--- src/rtl/orange_sweep_if.sv ---
// orange_sweep_if: handshake and result bundle for orange_sweep.
// When ORANGE_SWEEP_HOLD_EN is defined the bundle also carries the hold request.
interface orange_sweep_if #(
   parameter int N = 4
);
   logic         start;
   logic         abort;
`ifdef ORANGE_SWEEP_HOLD_EN
   logic         hold;
`endif
   logic         busy;
   logic [N-1:0] vec;
   logic         y;
   logic         z;
   logic         valid;
   logic         done;
   logic [N:0]   y_cnt;
   logic [N:0]   z_cnt;

`ifdef ORANGE_SWEEP_HOLD_EN
   modport master (output start, abort, hold,
                   input  busy, vec, y, z, valid, done, y_cnt, z_cnt);
   modport slave  (input  start, abort, hold,
                   output busy, vec, y, z, valid, done, y_cnt, z_cnt);
`else
   modport master (output start, abort,
                   input  busy, vec, y, z, valid, done, y_cnt, z_cnt);
   modport slave  (input  start, abort,
                   output busy, vec, y, z, valid, done, y_cnt, z_cnt);
`endif
endinterface

--- src/rtl/orange_sweep.sv ---
// orange_sweep: walks every N-bit input vector once per start request and
// emits the registered y/z truth-table values for each, counting the ones.
// Optional feature macro: ORANGE_SWEEP_HOLD_EN adds a hold input that stalls
// the sweep while in RUN.
module orange_sweep #(
   parameter int                  N    = 4,
   parameter logic [(1<<N)-1:0]   Y_TT = 16'h6996,
   parameter logic [(1<<N)-1:0]   Z_TT = 16'h8000
) (
   input  logic          clk,
   input  logic          rst_n,
   orange_sweep_if.slave bus
);
   localparam logic [N-1:0] LAST = '1;

   typedef enum logic [1:0] {
      IDLE = 2'd0,
      RUN  = 2'd1,
      DONE = 2'd2
   } state_t;

   state_t       state_reg;
   logic [N-1:0] idx_reg;
   logic [N-1:0] vec_reg;
   logic         y_reg;
   logic         z_reg;
   logic         valid_reg;
   logic         done_reg;
   logic         busy_reg;
   logic [N:0]   y_cnt_reg;
   logic [N:0]   z_cnt_reg;
   logic         hold_in;

`ifdef ORANGE_SWEEP_HOLD_EN
   assign hold_in = bus.hold;
`else
   assign hold_in = 1'b0;
`endif

   // Sweep FSM; every output is a register updated here.
   always_ff @(posedge clk or negedge rst_n) begin
      if (!rst_n) begin
         state_reg <= IDLE;
         idx_reg   <= '0;
         vec_reg   <= '0;
         y_reg     <= 1'b0;
         z_reg     <= 1'b0;
         valid_reg <= 1'b0;
         done_reg  <= 1'b0;
         busy_reg  <= 1'b0;
         y_cnt_reg <= '0;
         z_cnt_reg <= '0;
      end else begin
         case (state_reg)
            IDLE: begin
               done_reg  <= 1'b0;
               valid_reg <= 1'b0;
               // abort wins over a simultaneous start
               if (bus.start && !bus.abort) begin
                  state_reg <= RUN;
                  idx_reg   <= '0;
                  y_cnt_reg <= '0;
                  z_cnt_reg <= '0;
                  busy_reg  <= 1'b1;
               end
            end
            RUN: begin
               if (bus.abort) begin
                  // counters keep their partial totals, no done pulse
                  state_reg <= IDLE;
                  valid_reg <= 1'b0;
                  busy_reg  <= 1'b0;
               end else if (hold_in) begin
                  valid_reg <= 1'b0;
               end else begin
                  vec_reg   <= idx_reg;
                  y_reg     <= Y_TT[idx_reg];
                  z_reg     <= Z_TT[idx_reg];
                  valid_reg <= 1'b1;
                  y_cnt_reg <= y_cnt_reg + {{N{1'b0}}, Y_TT[idx_reg]};
                  z_cnt_reg <= z_cnt_reg + {{N{1'b0}}, Z_TT[idx_reg]};
                  if (idx_reg == LAST) begin
                     state_reg <= DONE;
                  end else begin
                     idx_reg <= idx_reg + 1'b1;
                  end
               end
            end
            DONE: begin
               // start and abort are both ignored here
               valid_reg <= 1'b0;
               done_reg  <= 1'b1;
               busy_reg  <= 1'b0;
               state_reg <= IDLE;
            end
            default: begin
               state_reg <= IDLE;
               busy_reg  <= 1'b0;
               valid_reg <= 1'b0;
            end
         endcase
      end
   end

   assign bus.busy  = busy_reg;
   assign bus.vec   = vec_reg;
   assign bus.y     = y_reg;
   assign bus.z     = z_reg;
   assign bus.valid = valid_reg;
   assign bus.done  = done_reg;
   assign bus.y_cnt = y_cnt_reg;
   assign bus.z_cnt = z_cnt_reg;
endmodule

--- src/flat_wrapper.sv ---
// flat-port wrapper written by rule: the top's interface ports become plain ports
module orange_sweep_flat 
#(
   parameter int                  N    = 4,
   parameter logic [(1<<N)-1:0]   Y_TT = 16'h6996,
   parameter logic [(1<<N)-1:0]   Z_TT = 16'h8000
)
  (clk, rst_n, bus_start, bus_abort, bus_busy, bus_vec, bus_y, bus_z, bus_valid, bus_done, bus_y_cnt, bus_z_cnt);
  orange_sweep_if #(.N(N)) bus_i ();
  input  logic clk;
  input  logic rst_n;
  input wire logic [$bits(bus_i.start)-1:0] bus_start;
  input wire logic [$bits(bus_i.abort)-1:0] bus_abort;
  output wire logic [$bits(bus_i.busy)-1:0] bus_busy;
  output wire logic [$bits(bus_i.vec)-1:0] bus_vec;
  output wire logic [$bits(bus_i.y)-1:0] bus_y;
  output wire logic [$bits(bus_i.z)-1:0] bus_z;
  output wire logic [$bits(bus_i.valid)-1:0] bus_valid;
  output wire logic [$bits(bus_i.done)-1:0] bus_done;
  output wire logic [$bits(bus_i.y_cnt)-1:0] bus_y_cnt;
  output wire logic [$bits(bus_i.z_cnt)-1:0] bus_z_cnt;
  assign bus_i.start = bus_start;
  assign bus_i.abort = bus_abort;
  assign bus_busy = bus_i.busy;
  assign bus_vec = bus_i.vec;
  assign bus_y = bus_i.y;
  assign bus_z = bus_i.z;
  assign bus_valid = bus_i.valid;
  assign bus_done = bus_i.done;
  assign bus_y_cnt = bus_i.y_cnt;
  assign bus_z_cnt = bus_i.z_cnt;
  orange_sweep #(.N(N), .Y_TT(Y_TT), .Z_TT(Z_TT)) u_core (.clk(clk), .rst_n(rst_n), .bus(bus_i));
endmodule
--- config.mk ---
export PLATFORM = ihp-sg13g2
export DESIGN_NAME = orange_sweep_flat
export DESIGN_NICKNAME = d
export VERILOG_FILES = /design/src/rtl/orange_sweep_if.sv /design/src/rtl/orange_sweep.sv /design/src/flat_wrapper.sv
export SDC_FILE = /design/constraint.sdc
export NUM_CORES = 1
export LEC_CHECK = 0
export BUFFER_PORTS_ARGS = -buffer_cell sg13g2_buf_2
export CORE_MARGIN = 20
export CORE_UTILIZATION = 35
export CTS_BUF_LIST = sg13g2_buf_8
export DETAILED_ROUTE_END_ITERATION = 10
export SYNTH_ARGS = -nofsm -noshare
export SYNTH_HDL_FRONTEND = slang
export SYNTH_SLANG_ARGS = --single-unit
--- constraint.sdc ---
create_clock -name clk -period 1.4 [get_ports clk]
set_input_delay 0.42 -clock clk [delete_from_list [all_inputs] [get_ports clk]]
set_output_delay 0.42 -clock clk [all_outputs]
set_load 0.05 [all_outputs]
==> results of run 1 <==
==> placed cells by master (no fill, tap or decap), types with 2 or more instances in the layout <==
| cell type | synthesis | final |
|---|---|---|
| or3_1 | 3 | 3 |
| a21oi_1 | 10 | 10 |
| xnor2_1 | 4 | 4 |
| nand4_1 | 5 | 5 |
| nor2b_1 | 2 | 2 |
| buf_8 | 0 | 5 |
| nor2_1 | 6 | 6 |
| or3_2 | 3 | 3 |
| xor2_1 | 2 | 2 |
| buf_1 | 2 | 11 |
| dfrbpq_1 | 25 | 25 |
| a21o_1 | 3 | 3 |
| o21ai_1 | 10 | 10 |
| inv_1 | 7 | 10 |
| nand3_1 | 4 | 4 |
| mux2_1 | 4 | 4 |
| nand2_1 | 5 | 5 |
| buf_2 | 2 | 23 |
| mux2_2 | 2 | 2 |
| and2_1 | 3 | 3 |
==> report_power, final <==
group | switching, W | total, W | internal (W)
clock network | 0.000178 | 0.000448 | 0.000270
registers | 0.0000561 | 0.00116 | 0.00110
logic | 0.000237 | 0.000357 | 0.000119
total | 0.000471 | 0.00196 | 0.00149
==> worst min-delay path by stage <==
| stage | to | slack (ns) |
|---|---|---|
| floorplan | u_core.bus.busy | 0.24 |
| global placement | u_core.bus.busy | 0.26 |
| detailed placement | u_core.bus.busy | 0.26 |
| CTS | u_core.bus.busy | 0.26 |
| global route | u_core.bus.busy | 0.28 |
| finish | u_core.bus.busy | 0.26 |
==> worst reg2reg max path: stages, from the launching register on <==
cell and delay (ns):
dfrbpq_1 0.25, xnor2_1 0.16, xnor2_1 0.14, buf_1 0.17
or3_2 0.20, a21oi_1 0.08
==> layer usage <==
metal | up-vias | wire [um] | track usage
Metal5 | - | 0 | 0
Metal4 | 0 | 75 | 0
Metal3 | 18 | 1660 | 0.0652
Metal2 | 399 | 1870 | 0.0916
Metal1 | 472 | - | -
==> kinds of logic (layout without fill, tap and decap cells) <==
logic type | after synthesis | in the layout | share of synthesized area
buffers and inverters | 11 | 49 | 0.0339
DFF | 25 | 25 | 0.587
muxes | 6 | 6 | 0.0540
xor gates and xnor gates | 6 | 6 | 0.0418
and+or+nand+nor | 37 | 37 | 0.178
AOI/OAI and AO/OA | 23 | 23 | 0.105
==> stage by stage <==
step	util	worst slack (ns)	power, W	cells	hold slack [ns]
2_1_floorplan	-	0.262	0.00140	108	0.239
3_3_place_gp	0.424	0.122	0.00152	138	0.255
3_5_place_dp	0.424	0.0610	0.00153	138	0.255
4_1_cts	0.449	0.215	0.00197	146	0.263
5_1_grt	0.449	0.131	0.00203	146	0.276
6_report	0.449	0.198	0.00196	146	0.263
==> area by class of cell <==
cell class              instances  area, um^2
clock inverters                 3        16.3
clock buffers                   5         118
multi-input cells              72         789
repair buffers                 34         288
fillers                       335        3040
flip-flops and latches         25        1220
inverters                       7        38.1
==> flow_summary.ini, run 1 <==
[sta]
min_period_ns = 1.20
fmax_ghz = 0.832
drv_fanout = 0
tightest_slew_ns = 0.215
drv_slew = 0
setup_viol = 0
rsz0062_at_grt = no
fin_tns_setup_ns = 0
fin_skew_ns = 0.00219
finalHoldViolations = 0
relSlewSlack = 0.914
period_share = 0.858

[clock_tree]
cts_sinks = 25
cts_hold_buf = 0
clkLatencyLatePin_ns = 0.14
cts.repair.resized = 0
cts_tree = built
postCtsSetupBuffers = 0
clockBufferDepth = 2
clk_pin_slew_worst_paths_ns = 0.03
htreeDepth = 2
cts_buffers = 5
cts-root-buf = buf_8

[worst_setup_path]
crit_chain = buf_2, nor2_1, buf_2, and2_1, a21oi_1, mux2_2
path_common_cell = buf_2
cp_num_buf_inv = 2
timing.rr.end = u_core.bus.y_cnt[3]
start_kind = input pin
endpoint_kind = flop
slowest_stage = and2_1
cp.arrival_ns = 1.23
crit_path_start = bus_abort
slowest_delay_ns = 0.17
reg2reg_slack_ns = 0.28
worstSetupEndpoint = u_core.idx_reg[0]
path_class = in2reg
crit_family = simple AND/OR/NAND/NOR gates
crit_cells = 6
rr_worst_depth = 5
critPathMaxFanout = 7
rr_startpoint = u_core.idx_reg[0]
worst_ep_required_time_ns = 1.42

[grt]
gr-total-overflow = 0
track_usage = 0.0384
antenna_found_initial = 0
grt_start_max_net_pins = 9
first_global_vias = 922
grt_pass1_wl_mm = 5.73

[routing]
dr.pass1.iters = 4
drt-total-wl_mm = 3.61
remaining_drc_errors = 0
detail_route.wl_per_cell_um = 24.7
drtIter0Drc = 97
ant_nets = 0
routed_via_density = 6.09
vias = 889

[synth]
ys_top_cells_by_area = dfrbpq_1, a21oi_1, o21ai_1, mux2_1, xnor2_1
synth.cells.most_frequent = dfrbpq_1, a21oi_1, o21ai_1
postSynthAreaPerCell_um2 = 19.3
syn-cell-area_um2 = 2080
yosysWarnings = 1
syn_inst = 108
ys_seq_area_frac = 0.587
synth_most_common_cell = dfrbpq_1
yosysUniqueCellTypes = 25
synthFlopType = dfrbpq_1
synth_nets = 112
synth_top_area_cell = dfrbpq_1
ys_ff_latch = 25
synth_top_area_share = 0.587

[die]
start_util = 0.378
fp.dieH_um = 117
die_w_um = 117
dieArea_um2 = 13700
rows = 19
fp.coreArea_um2 = 5520
io_pins = 23
nWellTaps = 0

[finish]
drive_gt1_frac = 0.240
fin_nets = 149
n_antenna_cell = 0
area_growth_pct = 18.7
post-route-cell-area_um2 = 2470

[place]
place_congestion = 0.484
dp_hpwl_mm = 2.87
io_buffer_count = 22
placed_cell_area_um2 = 2340

[job]
max-cap-violations = 0

[worst_hold_path]
holdPathStages = 1
hp-class = reg2reg
hp-start = u_core.state_reg[1]

[pwr]
cellPowerDensity_nw_per_um2 = 792
ir_drop_mv = 9.85
p_leak_nw = 201

[outcome]
status = completed
(Power assumes the default switching activity.)
==> run 2, diff against run 1 <==
--- a/config.mk
+++ b/config.mk
@@ -10,6 +10,8 @@
 export CORE_UTILIZATION = 35
 export CTS_BUF_LIST = sg13g2_buf_8
 export DETAILED_ROUTE_END_ITERATION = 10
+export HOLD_SLACK_MARGIN = 0.1
+export RECOVER_POWER = 50
 export SYNTH_ARGS = -nofsm -noshare
 export SYNTH_HDL_FRONTEND = slang
 export SYNTH_SLANG_ARGS = --single-unit
==> constraint.sdc (replaced) <==
create_clock -name clk -period 1.45 [get_ports clk]
set_input_delay 0.435 -clock clk [delete_from_list [all_inputs] [get_ports clk]]
set_output_delay 0.435 -clock clk [all_outputs]
set_load 0.05 [all_outputs]
==> run 2 against run 1 <==
Net effect: clock power is 3% lower; clock-buffer cell count unchanged; critical path depth stayed put; final cell count stayed put; highest routed layer unchanged; wire length up 7.1%; largest power group unchanged; critical endpoint is now u_core.bus.y_cnt[4]; register-to-register slack better by 0.04 ns; global-route usage rose by 0.18 points; via count is 5.4% higher; combinational power is 4% lower.
==> flow_summary.ini, run 2 (synthesis gave the netlist of run 1 again) <==
[outcome]
status = completed

[sta]
setup_viol = 0
final.setup.worst_slack_ns = 0.201
min_period_ns = 1.25
period_share = 0.861
finalHoldViolations = 0
drv_fanout = 0
fin_tns_setup_ns = 0
rsz0062_at_grt = no
drv_slew = 0
fmax_ghz = 0.801
tightest_slew_ns = 0.230
fin_skew_ns = 0.00218
relSlewSlack = 0.908

[finish]
area_growth_pct = 18.0
n_antenna_cell = 0
drive_gt1_frac = 0.185
fin_nets = 149
final_common_cell = dfrbpq_1
final_cell_mix = dfrbpq_1, buf_1, buf_2

[clock_tree]
cts_hold_buf = 0
clk_pin_slew_worst_paths_ns = 0.03
cts_sinks = 25
cts.repair.resized = 0
clockBufferDepth = 2
cts-root-buf = buf_8
postCtsSetupBuffers = 0
clkLatencyLatePin_ns = 0.14
cts_buffers = 5
cts_tree = built
htreeDepth = 2

[pwr]
combPwrFrac = 0.181
p_switching_w = 0.000453
power.share.clock = 0.229
ir_drop_mv = 4.23
p_leak_nw = 200
swShare = 0.240
intPower_w = 0.00143
pwr-share-seq = 0.590
cellPowerDensity_nw_per_um2 = 766

[routing]
remaining_drc_errors = 0
vias = 937
dr.pass1.iters = 4
routed_via_density = 6.42
ant_nets = 0
detail_route.wl_per_cell_um = 26.5
drt-total-wl_mm = 3.86
drtIter0Drc = 38

[die]
rows = 19
fp.dieH_um = 117
nWellTaps = 0
io_pins = 23
start_util = 0.378
fp.coreArea_um2 = 5520
dieArea_um2 = 13700
die_w_um = 117

[place]
io_buffer_count = 22
dp_hpwl_mm = 2.92
dp_slack_ns = 0.114
place_congestion = 0.484

[grt]
grt_start_max_net_pins = 9
track_usage = 0.0402
first_global_vias = 901
grt_pass1_wl_mm = 5.90
gr-total-overflow = 0
antenna_found_initial = 0

[worst_setup_path]
slowest_stage = or4_2
slowest_delay_ns = 0.24
endpoint_kind = flop
worst_ep_required_time_ns = 1.48
path_class = in2reg
start_kind = input pin
critPathMaxFanout = 7
cp.arrival_ns = 1.28
crit_chain = buf_1, nor2_1, buf_1, nand4_1, or4_2, nand2_1
path_common_cell = buf_1

[worst_hold_path]
hp-class = reg2reg

[job]
max-cap-violations = 0
==> run 2: final timing paths <==
check	start	to	slack (ns)	cells past startpoint
worst min register to register	u_core.state_reg[1]	u_core.bus.busy	0.27	1
worst max register to register	u_core.idx_reg[0]	u_core.bus.z_cnt[4]	0.32	4
worst max-delay path	bus_abort	u_core.bus.y_cnt[4]	0.20	6
max in group asynchronous	rst_n	u_core.bus.busy	0.54	2
min in group asynchronous	rst_n	u_core.bus.z	0.62	1
worst min-delay path	u_core.state_reg[1]	u_core.bus.busy	0.27	1
==> run 2: critical path, delay by kind of cell <==
family | cells | cell delay (ns)
AND/OR/NAND/NOR | 4 | 0.59
buffers and inverters | 2 | 0.25
==> run 2: power by group through the flow <==
stage / Sequential [W] / Clock (W) / Combinational, W
after detailed placement: 0.00112 / 0 / 0.000349
after floorplan: 0.00123 / 0 / 0.000128
final: 0.00111 / 0.000433 / 0.000341
after CTS: 0.00111 / 0.000444 / 0.000352
after global routing: 0.00112 / 0.000476 / 0.000367
after global placement: 0.00112 / 0 / 0.000346
==> run 2: final cells by class <==
cell class	count	area, um^2
clock buffer	5	118
clock inverter	3	16.3
fill	347	3060
inverter	7	38.1
multi-input combinational	72	789
sequential	25	1220
timing repair buffer	34	274
==> run 2: routing by layer <==
layer / share of wire / track usage / wire length (um) / vias to the layer above
Metal4: 0.033 / 0.00103 / 127 / 0
Metal5: 0 / 0 / 0 / -
Metal2: 0.54 / 0.107 / 2090 / 432
Metal1: - / - / - / 473
Metal3: 0.43 / 0.0592 / 1650 / 32
==> run 2: through the flow <==
stage	instance area, um^2	utilization	power (W)	hold slack, ns	std cells
floorplan	2080	-	0.00135	0.239	108
global placement	2340	0.424	0.00147	0.261	138
detailed placement	2340	0.424	0.00147	0.272	138
CTS	2470	0.448	0.00191	0.280	146
global route	2460	0.446	0.00196	0.295	146
finish	2460	0.446	0.00188	0.272	146
==> run 3, diff against run 2 <==
==> constraint.sdc (replaced) <==
create_clock -name clk -period 1.31 [get_ports clk]
set_input_delay 0.393 -clock clk [delete_from_list [all_inputs] [get_ports clk]]
set_output_delay 0.393 -clock clk [all_outputs]
set_load 0.05 [all_outputs]
==> run 3 against run 2 <==
Net effect: register-to-register slack worse by 0.14 ns; utilization rose by 0.16 points; combinational power is 9.4% higher; critical endpoint is now u_core.bus.z_cnt[3]; highest routed layer unchanged.
==> flow_summary.ini, run 3 (synthesis gave the netlist of run 1 again) <==
[outcome]
status = completed

[worst_setup_path]
rr_startpoint = u_core.idx_reg[0]
endpoint_kind = flop
rr_worst_depth = 4
worst_ep_required_time_ns = 1.32
timing.rr.end = u_core.bus.z_cnt[3]
crit_path_start = u_core.idx_reg[0]
worstSetupEndpoint = u_core.bus.z_cnt[3]
cp.arrival_ns = 1.14
path_class = reg2reg
critPathMaxFanout = 6
start_kind = flop
reg2reg_slack_ns = 0.18

[routing]
drt-total-wl_mm = 3.71
routed_via_density = 6.14
detail_route.wl_per_cell_um = 25.2
vias = 902
dr.pass1.iters = 4
drtIter0Drc = 42
ant_nets = 0
remaining_drc_errors = 0

[sta]
fin_tns_setup_ns = 0
holdWs_ns = 0.272
final.setup.worst_slack_ns = 0.184
rsz0062_at_grt = no
fin_skew_ns = 0.00277
min_period_ns = 1.13
drv_slew = 0
drv_fanout = 0
setup_viol = 0
period_share = 0.859
fmax_ghz = 0.888
tightest_slew_ns = 0.228
relSlewSlack = 0.909
finalHoldViolations = 0

[die]
rows = 19
io_pins = 23
fp.dieH_um = 117
start_util = 0.378
fp.coreArea_um2 = 5520
dieArea_um2 = 13700
die_w_um = 117
nWellTaps = 0

[finish]
final_common_cell = dfrbpq_1
fin_nets = 150
n_antenna_cell = 0
final_cell_mix = dfrbpq_1, buf_1, buf_2
final-instance-count-excl-fill = 147
area_growth_pct = 18.5
drive_gt1_frac = 0.190

[grt]
antenna_found_initial = 0
gr-total-overflow = 0
grt_pass1_wl_mm = 5.98
track_usage = 0.0396
first_global_vias = 952
grt_start_max_net_pins = 9

[worst_hold_path]
hp-class = reg2reg
hp-start = u_core.state_reg[1]

[clock_tree]
cts-root-buf = buf_8
cts_buffers = 5
clockBufferDepth = 2
cts_hold_buf = 0
clkLatencyLatePin_ns = 0.14
cts_tree = built
cts.repair.resized = 0
cts_sinks = 25
postCtsSetupBuffers = 0
clk_pin_slew_worst_paths_ns = 0.03
htreeDepth = 2

[job]
max-cap-violations = 0

[pwr]
p_leak_nw = 200
cellPowerDensity_nw_per_um2 = 843
ir_drop_mv = 3.57

[place]
placed_cells = 139
place_congestion = 0.484
dp_slack_ns = 0.0540
io_buffer_count = 22
dp_hpwl_mm = 2.92
[run 3: changes by cell type in the layout (fill, tap and decap cells not counted), sizes merged]
cell	delta
buf	+1
[run 3: final cells by class]
| type | instances | area, um^2 |
|---|---|---|
| timing repair buffer | 35 | 283 |
| inverter | 7 | 38.1 |
| sequential | 25 | 1220 |
| clock buffer | 5 | 118 |
| clock inverter | 3 | 16.3 |
| fill | 345 | 3050 |
| multi-input combinational | 72 | 789 |
[run 3: where the power goes]
part	total (W)	switching [W]	internal, W
Combinational	0.000373	0.000255	0.000118
Clock	0.000477	0.000188	0.000289
Sequential	0.00123	0.0000578	0.00117
Total	0.00208	0.000501	0.00158
[run 3: worst min-delay path by stage]
stage	to	slack, ns	cells after the start
2_1_floorplan	u_core.bus.busy	0.24	1
3_3_place_gp	u_core.bus.busy	0.26	1
6_report	u_core.bus.busy	0.27	1
5_1_grt	u_core.bus.busy	0.29	1
3_5_place_dp	u_core.bus.busy	0.27	1
4_1_cts	u_core.bus.busy	0.28	1
[run 3: routing by layer]
metal / part of all wire / GRT usage / routed length, um / vias to the layer above
Metal5: 0 / 0 / 0 / -
Metal2: 0.52 / 0.100 / 1940 / 407
Metal3: 0.46 / 0.0629 / 1700 / 17
Metal1: - / - / - / 478
Metal4: 0.018 / 0 / 66 / 0
[run 3: per-stage QoR]
stage | area (um^2) | total power, W | utilization
after floorplan | 2080 | 0.00150 | -
after global placement | 2350 | 0.00162 | 0.426
after detailed placement | 2350 | 0.00163 | 0.426
after CTS | 2480 | 0.00211 | 0.450
after global routing | 2470 | 0.00216 | 0.448
final | 2470 | 0.00208 | 0.448
[run 3: critical path, stage by stage, from the launching register on]
cell,delay [ns]
dfrbpq_1,0.25
and4_1,0.23
nand3_1,0.24
or3_1,0.20
a21oi_1,0.08
